[src/rtl/dap_rx_pkt_dispatcher.sv]
// rtl/dap_rx_pkt_dispatcher.sv - rebuilds CMSIS-DAP OUT packet boundaries and dispatches packets to the command engines
// Optional feature macro: DAP_RX_ABORT_EN (early DAP_TransferAbort detection at USB reception time)
module dap_rx_pkt_dispatcher #(
    parameter logic [3:0] P_ENDPOINT  = 4'd2,
    parameter int         P_LEN_DEPTH = 8
) (
    input  logic       clk,
    input  logic       resetn,
    input  logic [3:0] usb_endpt,
    input  logic       usb_rxact,
    input  logic       usb_rxval,
    input  logic       usb_rxpktval,
    input  logic [7:0] usb_rxdat,
    output logic       len_full,
    output logic       len_overflow,
    input  logic [7:0] s_axis_tdata,
    input  logic       s_axis_tvalid,
    output logic       s_axis_tready,
    output logic [7:0] m0_axis_tdata,
    output logic       m0_axis_tvalid,
    output logic       m0_axis_tlast,
    input  logic       m0_axis_tready,
    output logic [7:0] m1_axis_tdata,
    output logic       m1_axis_tvalid,
    output logic       m1_axis_tlast,
    input  logic       m1_axis_tready,
    output logic       transfer_abort
);

    localparam int AW = (P_LEN_DEPTH > 1) ? $clog2(P_LEN_DEPTH) : 1;
    localparam logic [AW:0] FULL_CNT = (AW+1)'(P_LEN_DEPTH);

    typedef enum logic {IDLE = 1'b0, FWD = 1'b1} state_t;

    // ---------------------------------------------------------------
    // Length monitor: counts bytes of the tracked endpoint on the USB bus
    // ---------------------------------------------------------------
    logic       sel;
    logic       act_q;
    logic       act_rise;
    logic [9:0] rx_cnt;
    logic       push_req;

    assign sel      = (usb_endpt == P_ENDPOINT);
    assign act_rise = usb_rxact & sel & ~act_q;
    // A commit carries only the bytes counted before it; empty packets are never queued.
    assign push_req = usb_rxpktval & sel & (rx_cnt != 10'd0);

    // Track the receive-active level so a new packet can be recognised by its rising edge.
    always_ff @(posedge clk or negedge resetn) begin
        if (!resetn) begin
            act_q <= 1'b0;
        end else begin
            act_q <= usb_rxact & sel;
        end
    end

    // Per-packet byte counter, cleared at packet start and saturating at its maximum.
    always_ff @(posedge clk or negedge resetn) begin
        if (!resetn) begin
            rx_cnt <= 10'd0;
        end else if (act_rise) begin
            rx_cnt <= (usb_rxval & sel) ? 10'd1 : 10'd0;
        end else if (usb_rxval && sel && rx_cnt != 10'h3FF) begin
            rx_cnt <= rx_cnt + 10'd1;
        end
    end

    // ---------------------------------------------------------------
    // Packet-length FIFO
    // ---------------------------------------------------------------
    logic [9:0]  len_mem [P_LEN_DEPTH];
    logic [AW-1:0] wr_ptr;
    logic [AW-1:0] rd_ptr;
    logic [AW:0]   count;
    logic          empty;
    logic          pop;
    logic          push_ok;
    state_t        state;
    state_t        state_nxt;

    assign empty    = (count == '0);
    assign len_full = (count == FULL_CNT);
    assign pop      = (state == IDLE) & ~empty & s_axis_tvalid;
    // A pop in the same cycle frees the slot, so a push into a full FIFO is still accepted.
    assign push_ok  = push_req & (~len_full | pop);

    // Length storage; contents need no reset because occupancy governs validity.
    always_ff @(posedge clk) begin
        if (push_ok) begin
            len_mem[wr_ptr] <= rx_cnt;
        end
    end

    // FIFO pointers, occupancy and the sticky overflow flag.
    always_ff @(posedge clk or negedge resetn) begin
        if (!resetn) begin
            wr_ptr       <= '0;
            rd_ptr       <= '0;
            count        <= '0;
            len_overflow <= 1'b0;
        end else begin
            if (push_ok) begin
                wr_ptr <= wr_ptr + 1'b1;
            end
            if (pop) begin
                rd_ptr <= rd_ptr + 1'b1;
            end
            case ({push_ok, pop})
                2'b10:   count <= count + 1'b1;
                2'b01:   count <= count - 1'b1;
                default: count <= count;
            endcase
            if (push_req && !push_ok) begin
                len_overflow <= 1'b1;
            end
        end
    end

    // ---------------------------------------------------------------
    // Dispatcher FSM
    // ---------------------------------------------------------------
    logic [9:0] rem;
    logic       port;
    logic       hs;

    assign hs = s_axis_tvalid & s_axis_tready;

    // State register.
    always_ff @(posedge clk or negedge resetn) begin
        if (!resetn) begin
            state <= IDLE;
        end else begin
            state <= state_nxt;
        end
    end

    // Next-state: start a packet when a length and its command byte are both present.
    always_comb begin
        state_nxt = state;
        case (state)
            IDLE:    if (pop) state_nxt = FWD;
            FWD:     if (hs && rem == 10'd1) state_nxt = IDLE;
            default: state_nxt = IDLE;
        endcase
    end

    // Packet context: remaining byte count and target port, latched from the peeked command byte.
    always_ff @(posedge clk or negedge resetn) begin
        if (!resetn) begin
            rem  <= 10'd0;
            port <= 1'b0;
        end else if (pop) begin
            rem  <= len_mem[rd_ptr];
            port <= (s_axis_tdata == 8'h05) || (s_axis_tdata == 8'h06);
        end else if (state == FWD && hs) begin
            rem  <= rem - 10'd1;
        end
    end

    // Outputs: zero-latency pass-through to the selected engine while forwarding.
    always_comb begin
        s_axis_tready  = 1'b0;
        m0_axis_tdata  = 8'h00;
        m0_axis_tvalid = 1'b0;
        m0_axis_tlast  = 1'b0;
        m1_axis_tdata  = 8'h00;
        m1_axis_tvalid = 1'b0;
        m1_axis_tlast  = 1'b0;
        if (state == FWD) begin
            if (port) begin
                m1_axis_tdata  = s_axis_tdata;
                m1_axis_tvalid = s_axis_tvalid;
                m1_axis_tlast  = (rem == 10'd1);
                s_axis_tready  = m1_axis_tready;
            end else begin
                m0_axis_tdata  = s_axis_tdata;
                m0_axis_tvalid = s_axis_tvalid;
                m0_axis_tlast  = (rem == 10'd1);
                s_axis_tready  = m0_axis_tready;
            end
        end
    end

    // ---------------------------------------------------------------
    // Early abort detection
    // ---------------------------------------------------------------
`ifdef DAP_RX_ABORT_EN
    logic first_byte;

    assign first_byte = usb_rxval & sel & (act_rise | (rx_cnt == 10'd0));

    // Pulse on the cycle after a packet's first byte turns out to be DAP_TransferAbort.
    always_ff @(posedge clk or negedge resetn) begin
        if (!resetn) begin
            transfer_abort <= 1'b0;
        end else begin
            transfer_abort <= first_byte && (usb_rxdat == 8'h07);
        end
    end
`else
    logic unused_rxdat;

    assign unused_rxdat   = ^usb_rxdat;
    assign transfer_abort = 1'b0;
`endif

endmodule

[config.mk]
export PLATFORM = asap7
export DESIGN_NAME = dap_rx_pkt_dispatcher
export DESIGN_NICKNAME = d
export VERILOG_FILES = /design/src/rtl/dap_rx_pkt_dispatcher.sv
export SDC_FILE = /design/constraint.sdc
export NUM_CORES = 1
export LEC_CHECK = 0
export ABC_AREA = 1
export CORE_MARGIN = 1.5
export CORE_UTILIZATION = 58
export CORNER = TC
export CTS_CLUSTER_SIZE = 30
export DETAILED_ROUTE_END_ITERATION = 8
export DONT_BUFFER_PORTS = 1
export PLACE_DENSITY = 0.78
export SETUP_SLACK_MARGIN = 10.0
export SYNTH_ARGS = -nofsm -noshare
export SYNTH_HDL_FRONTEND = slang
export SYNTH_SLANG_ARGS = --single-unit
[constraint.sdc]
# times in ps, capacitances in fF
create_clock -name clk -period 340 [get_ports clk]
set_input_delay 68 -clock clk [delete_from_list [all_inputs] [get_ports clk]]
set_output_delay 68 -clock clk [all_outputs]
set_load 0.5 [all_outputs]
[asap7_excerpts/config.mk]
# Some lines of asap7/config.mk
# The design's config.mk overrides what is set with ?=.
export DONT_USE_CELLS          = *x1p*_ASAP7* *xp*_ASAP7*
export DONT_USE_CELLS          += SDF* ICG*
export MIN_ROUTING_LAYER       ?= M2
export MIN_CLK_ROUTING_LAYER   ?= M4
export MAX_ROUTING_LAYER       ?= M7
[asap7_excerpts/tech.lef]
# Some lines of asap7/lef/asap7_tech_1x_201209.lef
LAYER M2
  TYPE ROUTING ;
  DIRECTION HORIZONTAL ;
  WIDTH 0.018 ;
  PITCH 0.045 0.036 ;
END M2
LAYER M3
  TYPE ROUTING ;
  DIRECTION VERTICAL ;
  PITCH 0.036 ;
  WIDTH 0.018 ;
END M3
LAYER M4
  TYPE ROUTING ;
  DIRECTION HORIZONTAL ;
  PITCH 0.048 ;
  WIDTH 0.024 ;
END M4
LAYER M5
  TYPE ROUTING ;
  DIRECTION VERTICAL ;
  PITCH 0.048 ;
  WIDTH 0.024 ;
END M5
LAYER M6
  TYPE ROUTING ;
  DIRECTION HORIZONTAL ;
  PITCH 0.064 ;
  WIDTH 0.032 ;
END M6
LAYER M7
  TYPE ROUTING ;
  DIRECTION VERTICAL ;
  PITCH 0.064 ;
  WIDTH 0.032 ;
  TYPE ROUTING ;
  DIRECTION VERTICAL ;
END M7
# Some lines of asap7/lef/asap7sc7p5t_28_R_1x_220121a.lef
SITE asap7sc7p5t
  CLASS CORE ;
  SIZE 0.054 BY 0.270 ;
END asap7sc7p5t
[asap7_excerpts/setRC.tcl]
# Some lines of asap7/setRC.tcl
# kohm/um and fF/um, for estimates until the routed wires are extracted.
set_layer_rc -layer M2 -resistance 4.62311E-02 -capacitance 1.84542E-01
set_layer_rc -layer M3 -resistance 3.63251E-02 -capacitance 1.53955E-01
set_layer_rc -layer M4 -resistance 2.03083E-02 -capacitance 1.89434E-01
set_layer_rc -layer M5 -resistance 1.93005E-02 -capacitance 1.71593E-01
set_layer_rc -layer M6 -resistance 1.18619E-02 -capacitance 1.76146E-01
set_layer_rc -layer M7 -resistance 1.25311E-02 -capacitance 1.47030E-01
set_wire_rc -signal -resistance 3.23151E-02 -capacitance 1.73323E-01
set_wire_rc -clock -resistance 5.13971E-02 -capacitance 1.44549E-01
[asap7_excerpts/cells.lib]
/* An excerpt, not the whole library; the values are those that the flow read. Cells: for some kinds
   of gate, the type with the most instances after synthesis of run 1. Some cells of the worst setup
   path after layout of run 1 are included. Some of that path's arcs have their delay table, in
   full. Further tables are examples, with their first few index points only. All files have the
   units and conditions of the first. Everything else is left out. */
/* asap7/lib/NLDM/asap7sc7p5t_AO_RVT_TT_nldm_211120.lib.gz */
library (asap7sc7p5t_AO_RVT_TT_nldm_211120) {
  delay_model : table_lookup;
  capacitive_load_unit (1,ff);
  leakage_power_unit : "1pW";
  time_unit : "1ps";
  voltage_unit : "1V";
  nom_temperature : 25;
  nom_voltage : 0.7;
  operating_conditions (PVT_0P7V_25C) {
    process : 1;
    temperature : 25;
    voltage : 0.7;
  }
  cell (AO21x1_ASAP7_75t_R) {
    area : 0.08748;
    leakage_power () {
      value : 121.333;
    }
    pin (Y) {
      direction : output;
      function : "(A1 * A2) + (B)";
    }
    pin (A1) {
      direction : input;
      capacitance : 0.556025;
      rise_capacitance : 0.556025;
      fall_capacitance : 0.547479;
    }
    pin (A2) {
      direction : input;
      capacitance : 0.57002;
      rise_capacitance : 0.57002;
      fall_capacitance : 0.56961;
    }
    pin (B) {
      direction : input;
      capacitance : 0.570737;
      rise_capacitance : 0.56451;
      fall_capacitance : 0.570737;
    }
  }
}
/* asap7/lib/NLDM/asap7sc7p5t_INVBUF_RVT_TT_nldm_220122.lib.gz */
library (asap7sc7p5t_INVBUF_RVT_TT_nldm_211120) {
  cell (BUFx2_ASAP7_75t_R) {
    area : 0.0729;
    leakage_power () {
      value : 136.426;
    }
    pin (Y) {
      direction : output;
      function : "A";
    }
    pin (A) {
      direction : input;
      capacitance : 0.534279;
      rise_capacitance : 0.534279;
      fall_capacitance : 0.53423;
    }
  }
}
/* asap7/lib/NLDM/asap7sc7p5t_SEQ_RVT_TT_nldm_220123.lib */
library (asap7sc7p5t_SEQ_RVT_TT_nldm_220123) {
  lu_table_template (delay_template_7x7) {
    variable_1 : input_net_transition;
    variable_2 : total_output_net_capacitance;
  }
  power_lut_template (passive_power_template_7x1) {
    variable_1 : input_transition_time;
  }
  cell (DFFASRHQNx1_ASAP7_75t_R) {
    area : 0.37908;
    pin (QN) {
      direction : output;
      function : "IQN";
      timing () {
        related_pin : "CLK";
        timing_sense : non_unate;
        timing_type : rising_edge;
        cell_rise (delay_template_7x7) {
          index_1 ("5, 10, 20, 40, 80, 160, 320");
          index_2 ("0.72, 1.44, 2.88, 5.76, 11.52, 23.04, 46.08");
          values ( \
            "51.286, 56.4726, 65.0016, 79.1087, 103.387, 149.391, 240.437", \
            "53.0107, 58.1956, 66.7304, 80.8384, 105.117, 151.12, 242.151", \
            "56.3661, 61.5683, 70.0939, 84.197, 108.496, 154.343, 245.679", \
            "61.9452, 67.1315, 75.668, 89.7751, 114.05, 160.054, 251.087", \
            "69.8395, 75.034, 83.5705, 97.6775, 121.97, 167.944, 259.157", \
            "80.5917, 85.7686, 94.3048, 108.414, 132.658, 178.637, 269.669", \
            "94.6007, 99.7828, 108.309, 122.414, 146.703, 192.672, 283.54" \
          );
        }
      }
    }
    pin (CLK) {
      direction : input;
      capacitance : 0.462899;
      rise_capacitance : 0.462899;
      fall_capacitance : 0.461096;
    }
    pin (D) {
      direction : input;
      capacitance : 0.561679;
      rise_capacitance : 0.561679;
      fall_capacitance : 0.558755;
    }
    pin (RESETN) {
      direction : input;
      capacitance : 0.73979;
      rise_capacitance : 0.73979;
      fall_capacitance : 0.737324;
    }
    pin (SETN) {
      direction : input;
      capacitance : 1.07945;
      rise_capacitance : 1.07724;
      fall_capacitance : 1.07945;
    }
    ff (IQN,IQNN) {
      clear : "!SETN";
      clocked_on : "CLK";
      next_state : "!D";
      preset : "!RESETN";
    }
  }
  cell (DFFHQNx1_ASAP7_75t_R) {
    area : 0.2916;
    leakage_power () {
      value : 229.737;
    }
    pin (QN) {
      direction : output;
      function : "IQN";
    }
    pin (CLK) {
      direction : input;
      capacitance : 0.474736;
      rise_capacitance : 0.474467;
      fall_capacitance : 0.474736;
      internal_power () {
        when : "(!D * !QN)";
        fall_power (passive_power_template_7x1) {
          index_1 ("5, 10, 20");
          values ( \
            "0.573837, 0.570405, 0.564506" \
          );
        }
      }
    }
    pin (D) {
      direction : input;
      capacitance : 0.558822;
      rise_capacitance : 0.558822;
      fall_capacitance : 0.555706;
    }
    ff (IQN,IQNN) {
      clocked_on : "CLK";
      next_state : "!D";
    }
  }
}
/* asap7/lib/NLDM/asap7sc7p5t_SIMPLE_RVT_TT_nldm_211120.lib.gz */
library (asap7sc7p5t_SIMPLE_RVT_TT_nldm_211120) {
  lu_table_template (delay_template_7x7_x1) {
    variable_1 : input_net_transition;
    variable_2 : total_output_net_capacitance;
  }
  cell (AND3x2_ASAP7_75t_R) {
    area : 0.10206;
    pin (Y) {
      direction : output;
      function : "(A * B * C)";
      timing () {
        related_pin : "A";
        timing_sense : positive_unate;
        timing_type : combinational;
        cell_rise (delay_template_7x7_x1) {
          index_1 ("5, 10, 20, 40, 80, 160, 320");
          index_2 ("1.44, 2.88, 5.76, 11.52, 23.04, 46.08, 92.16");
          values ( \
            "26.8962, 31.1326, 38.1513, 50.4674, 73.7092, 119.483, 210.722", \
            "28.2226, 32.5626, 39.611, 51.8235, 75.1165, 120.817, 212.08", \
            "31.0709, 35.2807, 42.2934, 54.6271, 77.883, 123.658, 214.906", \
            "36.7671, 40.9843, 48.0089, 60.3513, 83.6053, 129.39, 220.644", \
            "45.1883, 49.5315, 56.6829, 69.2757, 92.564, 138.364, 229.634", \
            "56.9629, 61.4955, 68.6045, 81.1949, 104.723, 150.466, 242.074", \
            "72.672, 77.6638, 85.2566, 97.9025, 121.205, 167.017, 258.846" \
          );
        }
      }
    }
    pin (A) {
      direction : input;
      capacitance : 0.590458;
      rise_capacitance : 0.589166;
      fall_capacitance : 0.590458;
    }
    pin (B) {
      direction : input;
      capacitance : 0.550805;
      rise_capacitance : 0.550805;
      fall_capacitance : 0.539369;
    }
    pin (C) {
      direction : input;
      capacitance : 0.584114;
      rise_capacitance : 0.584114;
      fall_capacitance : 0.571866;
    }
  }
  cell (NAND2x1_ASAP7_75t_R) {
    area : 0.08748;
    leakage_power () {
      value : 91.2355;
    }
    pin (Y) {
      direction : output;
      function : "(!A) + (!B)";
    }
    pin (A) {
      direction : input;
      capacitance : 0.990183;
      rise_capacitance : 0.990183;
      fall_capacitance : 0.953971;
    }
    pin (B) {
      direction : input;
      capacitance : 0.990331;
      rise_capacitance : 0.988843;
      fall_capacitance : 0.990331;
    }
  }
  cell (OR3x1_ASAP7_75t_R) {
    area : 0.08748;
    leakage_power () {
      value : 98.7865;
    }
    pin (Y) {
      direction : output;
      function : "(A) + (B) + (C)";
    }
    pin (A) {
      direction : input;
      capacitance : 0.591509;
      rise_capacitance : 0.591509;
      fall_capacitance : 0.589412;
    }
    pin (B) {
      direction : input;
      capacitance : 0.553062;
      rise_capacitance : 0.541743;
      fall_capacitance : 0.553062;
    }
    pin (C) {
      direction : input;
      capacitance : 0.553348;
      rise_capacitance : 0.540973;
      fall_capacitance : 0.553348;
    }
  }
}
### Word-level counts from Yosys, hierarchy flattened

Memories as Yosys holds them, arrays and structs flattened.
Index checks and enable logic that the tools add are counted.

* div/mod/pow operators: 0
* magnitude comparators: 0
* multiply operators: 0
* reduce and logical (&&, ||, !) cells: 12
* equal/unequal tests: 8
* bitwise logic cells: 14
* mux-type cells: 25
* shift operators: 0
* add/subtract/negate cells: 6

Operator list (number)
* $mux W10: 4
* $mux W8: 4
* $eq A8 B3 Y1 const B: 2
* $mux W1: 15
* $add A10 B1 Y10 const B: 1
* $eq A10 B1 Y1 const B: 1
* $ne A10 B10 Y1 const B: 1
* $reduce_bool A10 Y1: 1
* $sub A10 B1 Y10 const B: 1
* $and A1 B1 Y1: 9
* $pmux W4 S2: 1
* $add A3 B1 Y3 const B: 2
* $reduce_bool A2 Y1: 3
* $logic_and A1 B1 Y1: 5
* $add A4 B1 Y4 const B: 1
* $eq A4 B2 Y1 const B: 1
* $eq A4 B4 Y1 const B: 1
* $logic_not A4 Y1: 1
* $not A1 Y1: 4
* $sub A4 B1 Y4 const B: 1
* $eq A2 B1 Y1 const B: 1
* $eq A2 B2 Y1 const B: 1
* $pmux W1 S2: 1
* $logic_not A1 Y1: 1
* other kinds (2): 2

* register bits after elaboration: 34
* memories: 1
* ROM bits: 0
* input port bits: 28
* memory bits (writable): 80
* output and inout bits: 24
* bits in latches: 0
* word-level logic and storage cells: 75

Memories
* len_mem: words 8, width 10, read ports 1, clocked after Yosys merged registers in 0, wr ports 1, line 72 `logic [9:0] len_mem [P_LEN_DEPTH];`

### Depth between registers and ports, before layout

Gate-level depths: netlist of run 1.

* word-level depth: 8
* mapped depth: 11
* depth with buffers taken out: 10

### Worst setup path before layout of run 1

No wires, ideal clock.

* kind: flip-flop to flip-flop
* start: register count[2]
* end: register count[2]
* path slack: 22.8 ps
* cell stages (with the launch flop): 9
* setup time: 19.1 ps
* buffers on the path: 0
* data arrival time: 298.1 ps
* data required time: 320.9 ps
* path through: DFFASRHQNx1 -> AND3x1 -> AO21x1 -> INVx1 -> AND2x2 -> FAx1 -> XOR2x2 -> XOR2x2 -> AO21x1

* word-level cells in the longest chain between the ends: 8

Ends and longest elaborated chain
* from (decl): line 75 `logic [AW:0] count;`
* from (signal assigned): line 110 `2'b10: count <= count + 1'b1;`
* from (signal assigned): line 111 `2'b01: count <= count - 1'b1;`
* from (signal assigned): line 112 `default: count <= count;`
* $logic_not A4 Y1: line 82 `assign empty = (count == '0);`
* $not A1 Y1: line 84 `assign pop = (state == IDLE) & ~empty & s_axis_tvalid;`
* $and A1 B1 Y1 (2 in a row): line 84
* $or A1 B1 Y1: line 86 `assign push_ok = push_req & (~len_full | pop);`
* $and A1 B1 Y1: line 86
* $eq A2 B1 Y1 or $eq A2 B2 Y1 (tied branches): line 109 `case ({push_ok, pop})`
* $pmux W4 S2 or $reduce_bool A2 Y1 (tied branches)

Several ways; a longest one is shown, not always the timed one.
A chain may end at the register's enable or synchronous reset.

### Worst setup path in the final report of run 1

* start: register rem[6]
* end: output m0_axis_tlast

* word-level cells in the longest chain between the ends: 3

Ends and longest elaborated chain
* from (decl): line 123 `logic [9:0] rem;`
* from (signal assigned): line 154 `rem <= len_mem[rd_ptr];`
* from (signal assigned): line 157 `rem <= rem - 10'd1;`
* $eq A10 B1 Y1: line 179 `m0_axis_tlast = (rem == 10'd1);`
* $mux W1: line 171 `if (port) begin`
* $mux W1: line 170 `if (state == FWD) begin`
* to (decl): line 21 `output logic m0_axis_tlast,`

Every way passes these cells.

### The excerpt's cells in the synthesized netlist of run 1

Instances and area
* AO21x1: number 125, area 10.935 um2
* DFFHQNx1: number 80, area 23.328 um2
* NAND2x1: number 76, area 6.648 um2
* OR3x1: number 75, area 6.561 um2
* BUFx2: number 48, area 3.499 um2
* DFFASRHQNx1: number 34, area 12.889 um2
* other types (30): number 293, area 29.393 um2
* all cells: number 731, area 93.254 um2

### Cell delays on the worst setup path of the routed design of run 1

Loads are pin plus wire capacitance. Wire resistance can move a delay away from a plain table lookup.

* kind: flip-flop to output port
* clock arrival at the launching flip-flop: 84.0 ps

Arc by arc
* DFFASRHQNx1: pins CLK to QN, edges rise to rise, wire delay to the input 0.0 ps, slew at the input 13.8 ps, fanout 3, load 2.70 fF, arc delay 66.8 ps, arrival at the output 150.8 ps
* AND4x1: pins C to Y, edges rise to rise, wire delay to the input 0.3 ps, slew at the input 38.1 ps, fanout 3, load 2.20 fF, arc delay 42.8 ps, arrival at the output 193.9 ps
* AND3x2: pins A to Y, edges rise to rise, wire delay to the input 0.2 ps, slew at the input 28.0 ps, fanout 3, load 2.28 fF, arc delay 35.7 ps, arrival at the output 229.8 ps
* AND3x1: pins A to Y, edges rise to rise, wire delay to the input 0.3 ps, slew at the input 18.5 ps, fanout 1, load 0.69 fF, arc delay 25.5 ps, arrival at the output 255.5 ps

* data arrival time: 255.6 ps
* data required time: 272.0 ps
* path slack: 16.4 ps

==> results of run 1 <==
==> worst min-delay path by stage <==
| stage | start | to | cells past startpoint |
|---|---|---|---|
| after detailed placement | resetn | rd_ptr[1] | 0 |
| after global routing | usb_rxval | rx_cnt[0] | 3 |
| after floorplan | resetn | act_q | 0 |
| after CTS | usb_rxact | act_q | 2 |
| final | resetn | rd_ptr[1] | 1 |
| after global placement | resetn | rd_ptr[1] | 0 |
==> repair_timing <==
action                                 CTS  global route
endpoints found under the hold margin   37             1
setup endpoints to repair               10            10
resized for setup                        0             2
pin swaps                                1             2
hold buffers                             5             1
setup buffers                            3             4
==> critical path, delay by kind of cell (launching register included) <==
family	cells	cell delay (ps)
AND/OR/NAND/NOR	3	104
flip-flops	1	67
==> power groups by stage <==
| stage | combinational (mW) | sequential, mW | clock, mW |
|---|---|---|---|
| floorplan | 0.699 | 0.649 | 0 |
| global placement | 0.757 | 0.655 | 0 |
| detailed placement | 0.766 | 0.658 | 0 |
| CTS | 0.782 | 0.643 | 0.588 |
| global route | 0.832 | 0.647 | 0.605 |
| finish | 0.799 | 0.641 | 0.587 |
==> synth_stat cells (2+ instances only) <==
| library cell | count | area (µm²) |
|---|---|---|
| OAI21x1 | 42 | 4.90 |
| AOI21x1 | 26 | 3.03 |
| AND2x4 | 2 | 0.292 |
| DFFASRHQNx1 | 34 | 12.9 |
| XNOR2x2 | 3 | 0.481 |
| NAND3x1 | 4 | 0.642 |
| AO21x1 | 125 | 10.9 |
| AND3x1 | 21 | 1.84 |
| OA21x2 | 27 | 2.76 |
| DFFHQNx1 | 80 | 23.3 |
| NAND2x1 | 76 | 6.65 |
| INVx1 | 44 | 1.92 |
| OR3x1 | 75 | 6.56 |
| NOR2x1 | 33 | 2.89 |
| BUFx3 | 5 | 0.437 |
| BUFx6f | 4 | 0.583 |
| AND4x1 | 3 | 0.306 |
| AOI22x1 | 10 | 1.46 |
| AND2x2 | 32 | 2.80 |
| BUFx2 | 48 | 3.50 |
| BUFx4f | 2 | 0.233 |
| NAND2x2 | 3 | 0.437 |
| XOR2x2 | 9 | 1.44 |
| NOR3x1 | 4 | 0.642 |
| OAI22x1 | 5 | 0.729 |
| INVx2 | 4 | 0.233 |
==> layout by cell type, fill, tap and decap left out, types with 2 or more instances in the layout <==
cell,n
AND2x2,32
AND2x4,2
AND3x1,20
AND4x1,3
AO21x1,125
AOI21x1,26
AOI22x1,10
BUFx10,19
BUFx2,6
BUFx24,5
BUFx3,35
BUFx4f,2
BUFx6f,3
DFFASRHQNx1,34
DFFHQNx1,80
INVx1,44
INVx2,4
INVx3,3
INVx5,2
NAND2x1,76
NAND2x2,3
NAND3x1,4
NOR2x1,32
NOR2x2,2
NOR3x1,4
OA21x2,27
OAI21x1,42
OAI22x1,5
OR3x1,75
TIEHIx1,34
XNOR2x2,3
XOR2x2,9
==> sequential cells by signal, summed over array words and instances (netlist names) <==
register / count
act_q: 1
count: 4
len_mem: 80
len_overflow: 1
port: 1
rd_ptr: 3
rem: 10
rx_cnt: 10
state: 1
wr_ptr: 3
==> routing by layer <==
layer,share of wire [%],GRT usage (%)
M5,2.3,2.25
M6,0,0
M2,36,21.7
M7,0,0
M4,12,2.95
M3,51,19.5
==> stage by stage <==
step                utilization (%)  instance area (µm²)
floorplan                         -                 94.7
global placement               60.8                 95.5
detailed placement             60.8                 95.5
CTS                            65.6                  103
global route                   65.9                  103
finish                         65.9                  103
==> cell families after synthesis <==
kind of cell | count (synthesis)
AND/OR/NAND/NOR | 257
XOR/XNOR | 12
buffers and inverters | 108
adder cells (fa/ha/maj) | 1
other | 2
flip-flops | 114
AO/OA/AOI/OAI | 237
==> cell type report <==
class | count | area (µm²) | area share [%]
Tap cell | 92 | 2.68 | 2.59
Clock inverter | 5 | 0.423 | 0.409
Timing Repair Buffer | 44 | 3.94 | 3.80
Sequential cell | 114 | 36.2 | 35.0
Inverter | 49 | 2.25 | 2.17
Multi-Input combinational cell | 507 | 50.0 | 48.4
Clock buffer | 27 | 6.40 | 6.19
Tie cell | 35 | 1.53 | 1.48
==> impl_metrics.tcl, run 1 <==
set metrics [dict create \
    status "finished, final reports clean" \
    leakage_nw 88.3 \
    cts.sinks 114 \
    cp_slowest_cell "DFFASRHQNx1" \
    routed_wl_um 1910 \
    clockBufferDepth 2 \
    path_cells "AND4x1 -> AND3x2 -> AND3x1" \
    finalHoldViolations 0 \
    setup_viol 0 \
    power_frac_seq_pct 31.6 \
    crit_start "rem[6]" \
    boundaryPins 52 \
    max_stage_delay_ps 67 \
    synthAdderAreaFrac_pct 0.219 \
    synth-seq-cells 114 \
    internal_power_mw 1.34 \
    htreeDepth 4 \
    ir_drop_uv 5650 \
    num_vias 6576 \
    cts-root-buf "BUFx4" \
    wl_per_cell_um 2.19 \
    switching_share_pct 34.0 \
    firstDrtPassIters 4 \
    nets 797 \
    rsz0062_at_grt "yes" \
    die_area_um2 246 \
    numCtsBuffers 17 \
    coreArea_um2 157 \
    viasPerCell 7.53 \
    die_h_um 15.7 \
    worst_slack_ps 16.4 \
    place_congestion 0.576 \
    hpwl_um 1290 \
    syn_avg_cell_area_um2 0.128 \
    num_rows 46 \
    synth-simple-area-share_pct 25.4 \
    postRouteAntennaNets 0 \
    clkLatencyLatePin_ps 86 \
    wl_m4_um 220 \
    critPathCaptureType "output pin" \
    crit_arrival_ps 256 \
    cts_tree "done" \
    fin_crit_ps 324 \
    p_sw_uw 689 \
    place.port_buffers 0 \
    synth-compound-area-share_pct 25.9 \
    syn2layout_area_growth_pct 10.9 \
    postSynth.asyncResetShare_pct 29.8 \
    ys_types 36 \
    synth_area_um2 93.3 \
    grt.overflow.total 0 \
    timing.hold.ws_ps 2.87 \
    wl_m3_um 966 \
    grt_pass1_vias 6022 \
    synth-xor-area-share_pct 2.06 \
    grt_max_degree 35 \
    synthCells 731 \
    seq_area_frac_synth_pct 38.8 \
    worst_r2r_path_depth 8 \
    totalPowerFinal_mw 2.03 \
    antennaDiodeCount 0 \
    drc_errors 0 \
    crit_required_ps 272 \
    ys_warn_count 1 \
    r2r_start "count[2]" \
    comb_power_share_pct 39.4 \
    drv_slew 0 \
    p_per_area_mw_per_mm2 19600 \
    critPathKind "flop to output pin" \
    start_util_pct 59.4 \
    drive_above_1_share_pct 20.7 \
    fillers 768 \
    path_clk_slew_ps 14 \
    placed_cells 828 \
    tightestPinTransition_ps 176 \
    clkPwrFrac_pct 29.0 \
    fin_crit_sh_pct 95.2 \
    fmax_mhz 3090 \
    finalNonFillerCells 873 \
    slew_headroom_pct 45.1 \
    drt-initial-drc-count 221 \
    r2r_slack_ps 21 \
    pre_cts_slack_ps -4.19 \
    dieWidth_um 15.7 \
    track_usage_pct 9.58 \
    wl_m2_um 679 \
    fin_skew_ps 6.19 \
    fin_tns_setup_ps 0 \
    max_cap_viol_count 0 \
    crit_end "m0_axis_tlast" \
    cp-start-kind "flop" \
    grt_pass1_wl_um 3030 \
    synth_ff_type "DFFHQNx1" \
    rr_endpoint "count[2]" \
    synth_comb_area_leader "compound AO/OA/AOI/OAI gates" \
    cp_max_fo 3 \
    hold_class "input pin to asynchronous set/reset pin" \
]
Power figures use the tool's default switching activity.
==> run 2: changes to the inputs <==
--- a/config.mk
+++ b/config.mk
@@ -12,7 +12,7 @@
 export CTS_CLUSTER_SIZE = 30
 export DETAILED_ROUTE_END_ITERATION = 8
 export DONT_BUFFER_PORTS = 1
-export PLACE_DENSITY = 0.78
+export PLACE_DENSITY = 0.74
 export SETUP_SLACK_MARGIN = 10.0
 export SYNTH_ARGS = -nofsm -noshare
 export SYNTH_HDL_FRONTEND = slang
==> impl_metrics.tcl, run 2 (synthesis results as in run 1) <==
set metrics [dict create \
    status "finished, final reports clean" \
    ir_drop_uv 5180 \
    num_rows 46 \
    wl_m2_um 669 \
    largest_register_ffs 80 \
    fin_skew_ps 5.13 \
    clockBufferDepth 2 \
    die_h_um 15.7 \
    nets 804 \
    drive_above_1_share_pct 21.3 \
    critPathKind "flop to flop" \
    hold_class "input pin to flop" \
    wl_m3_um 981 \
    place_congestion 0.568 \
    cts-root-buf "BUFx4" \
    routed_wl_um 1920 \
    cp_max_fo 21 \
    finalHoldViolations 0 \
    path_clk_slew_ps 14 \
    drv_slew 0 \
    fin_crit_ps 321 \
    slew_headroom_pct 48.7 \
    syn2layout_area_growth_pct 9.93 \
    postRouteAntennaNets 0 \
    die_area_um2 246 \
    drc_errors 0 \
    num_vias 6570 \
    setup_viol 0 \
    hpwl_um 1290 \
    grt_max_degree 35 \
    dieWidth_um 15.7 \
    max_stage_delay_ps 70 \
    track_usage_pct 9.53 \
    p_per_area_mw_per_mm2 18500 \
    grt_pass1_wl_um 3010 \
    numCtsBuffers 17 \
    boundaryPins 52 \
    htreeDepth 4 \
    fin_tns_setup_ps 0 \
    wl_m4_um 208 \
    fin_crit_sh_pct 94.3 \
    final_common_cell "AO21x1" \
    grt.overflow.total 0 \
    firstDrtPassIters 4 \
    cts.sinks 114 \
    largest-register "len_mem" \
    max_cap_viol_count 0 \
    cts_tree "done" \
    antennaDiodeCount 0 \
    totalPowerFinal_mw 1.90 \
    top_regs "len_mem: 80 flops, rem: 10 flops, rx_cnt: 10 flops" \
    wl_per_cell_um 2.18 \
    crit_required_ps 403 \
    critPathCaptureType "flop" \
    tightestPinTransition_ps 164 \
    clkLatencyLatePin_ps 83 \
    leakage_nw 86.8 \
    drt-initial-drc-count 173 \
    coreArea_um2 157 \
    r2r_slack_ps 19 \
    layout_common_cells "AO21x1, DFFHQNx1, NAND2x1, OR3x1, INVx1" \
    place.port_buffers 0 \
    start_util_pct 59.4 \
    crit_arrival_ps 384 \
    path_cells "AND3x1 -> AND3x1 -> NOR2x2 -> BUFx6f -> XOR2x2 -> OAI21x1 -> XOR2x2" \
    cp_slowest_cell "DFFASRHQNx1" \
    fmax_mhz 3120 \
    rsz0062_at_grt "no" \
    cp-start-kind "flop" \
    grt_pass1_vias 5949 \
    viasPerCell 7.47 \
    timing.hold.ws_ps 6.47 \
]
## run 2: cell type report
type	instances	area, µm²
fillers	798	54.4
multi-input cells	507	50.0
flip-flops and latches	114	36.2
clock buffers	30	5.00
repair buffers	51	4.68
well taps	92	2.68
inverters	49	2.25
tie cells	35	1.53
clock inverters	2	0.146
## run 2: power breakdown
part	switching, mW	leakage [nW]	internal, mW
Combinational	0.439	56.2	0.369
Clock	0.161	7.25	0.289
Sequential	0.0724	23.3	0.570
## run 2: worst paths after layout
path / depth (start not counted) / start / endpoint
hold / removal: 2 / usb_rxact / act_q
hold reg to reg: 1 / rem[3] / rem[3]
setup / recovery: 7 / count[2] / count[3]
min in group asynchronous: 1 / resetn / rem[5]
setup reg to reg: 7 / count[2] / count[3]
max in group asynchronous: 1 / resetn / rx_cnt[5]
## run 2: worst max-delay path, delay by kind of cell (launching register included)
kind | cells | cell delay, ps
xor+xnor | 2 | 77
compound gates | 1 | 13
buf+inv | 1 | 32
simple gates | 3 | 105
flops | 1 | 70
## run 2: layer usage
layer / GRT usage (%) / vias up / part of all wire (%)
M1: - / 2513 / -
M2: 21.8 / 3595 / 35
M3: 19.4 / 399 / 51
M4: 2.71 / 63 / 11
M5: 2.31 / 0 / 3.0
M6: 0 / 0 / 0
M7: 0 / - / 0
## run 2: through the flow
stage                     setup WS [ps]  util [%]  cells  area (µm²)
final                              19.2      65.3    880         103
after global routing               10.6      65.3    880         103
after CTS                          11.7      64.7    869         101
after detailed placement         -0.734      60.9    828        95.6
after global placement             4.49      60.9    828        95.6
after floorplan                    22.8         -    764        94.7
## run 2: repair_timing
item                       CTS  global route
setup endpoints to repair   10            11
hold buffers                 5             0
resized for setup            0             1
setup buffers                4            11
cloned                       0             0
hold endpoints to repair    37             0
pin swaps                    1             1
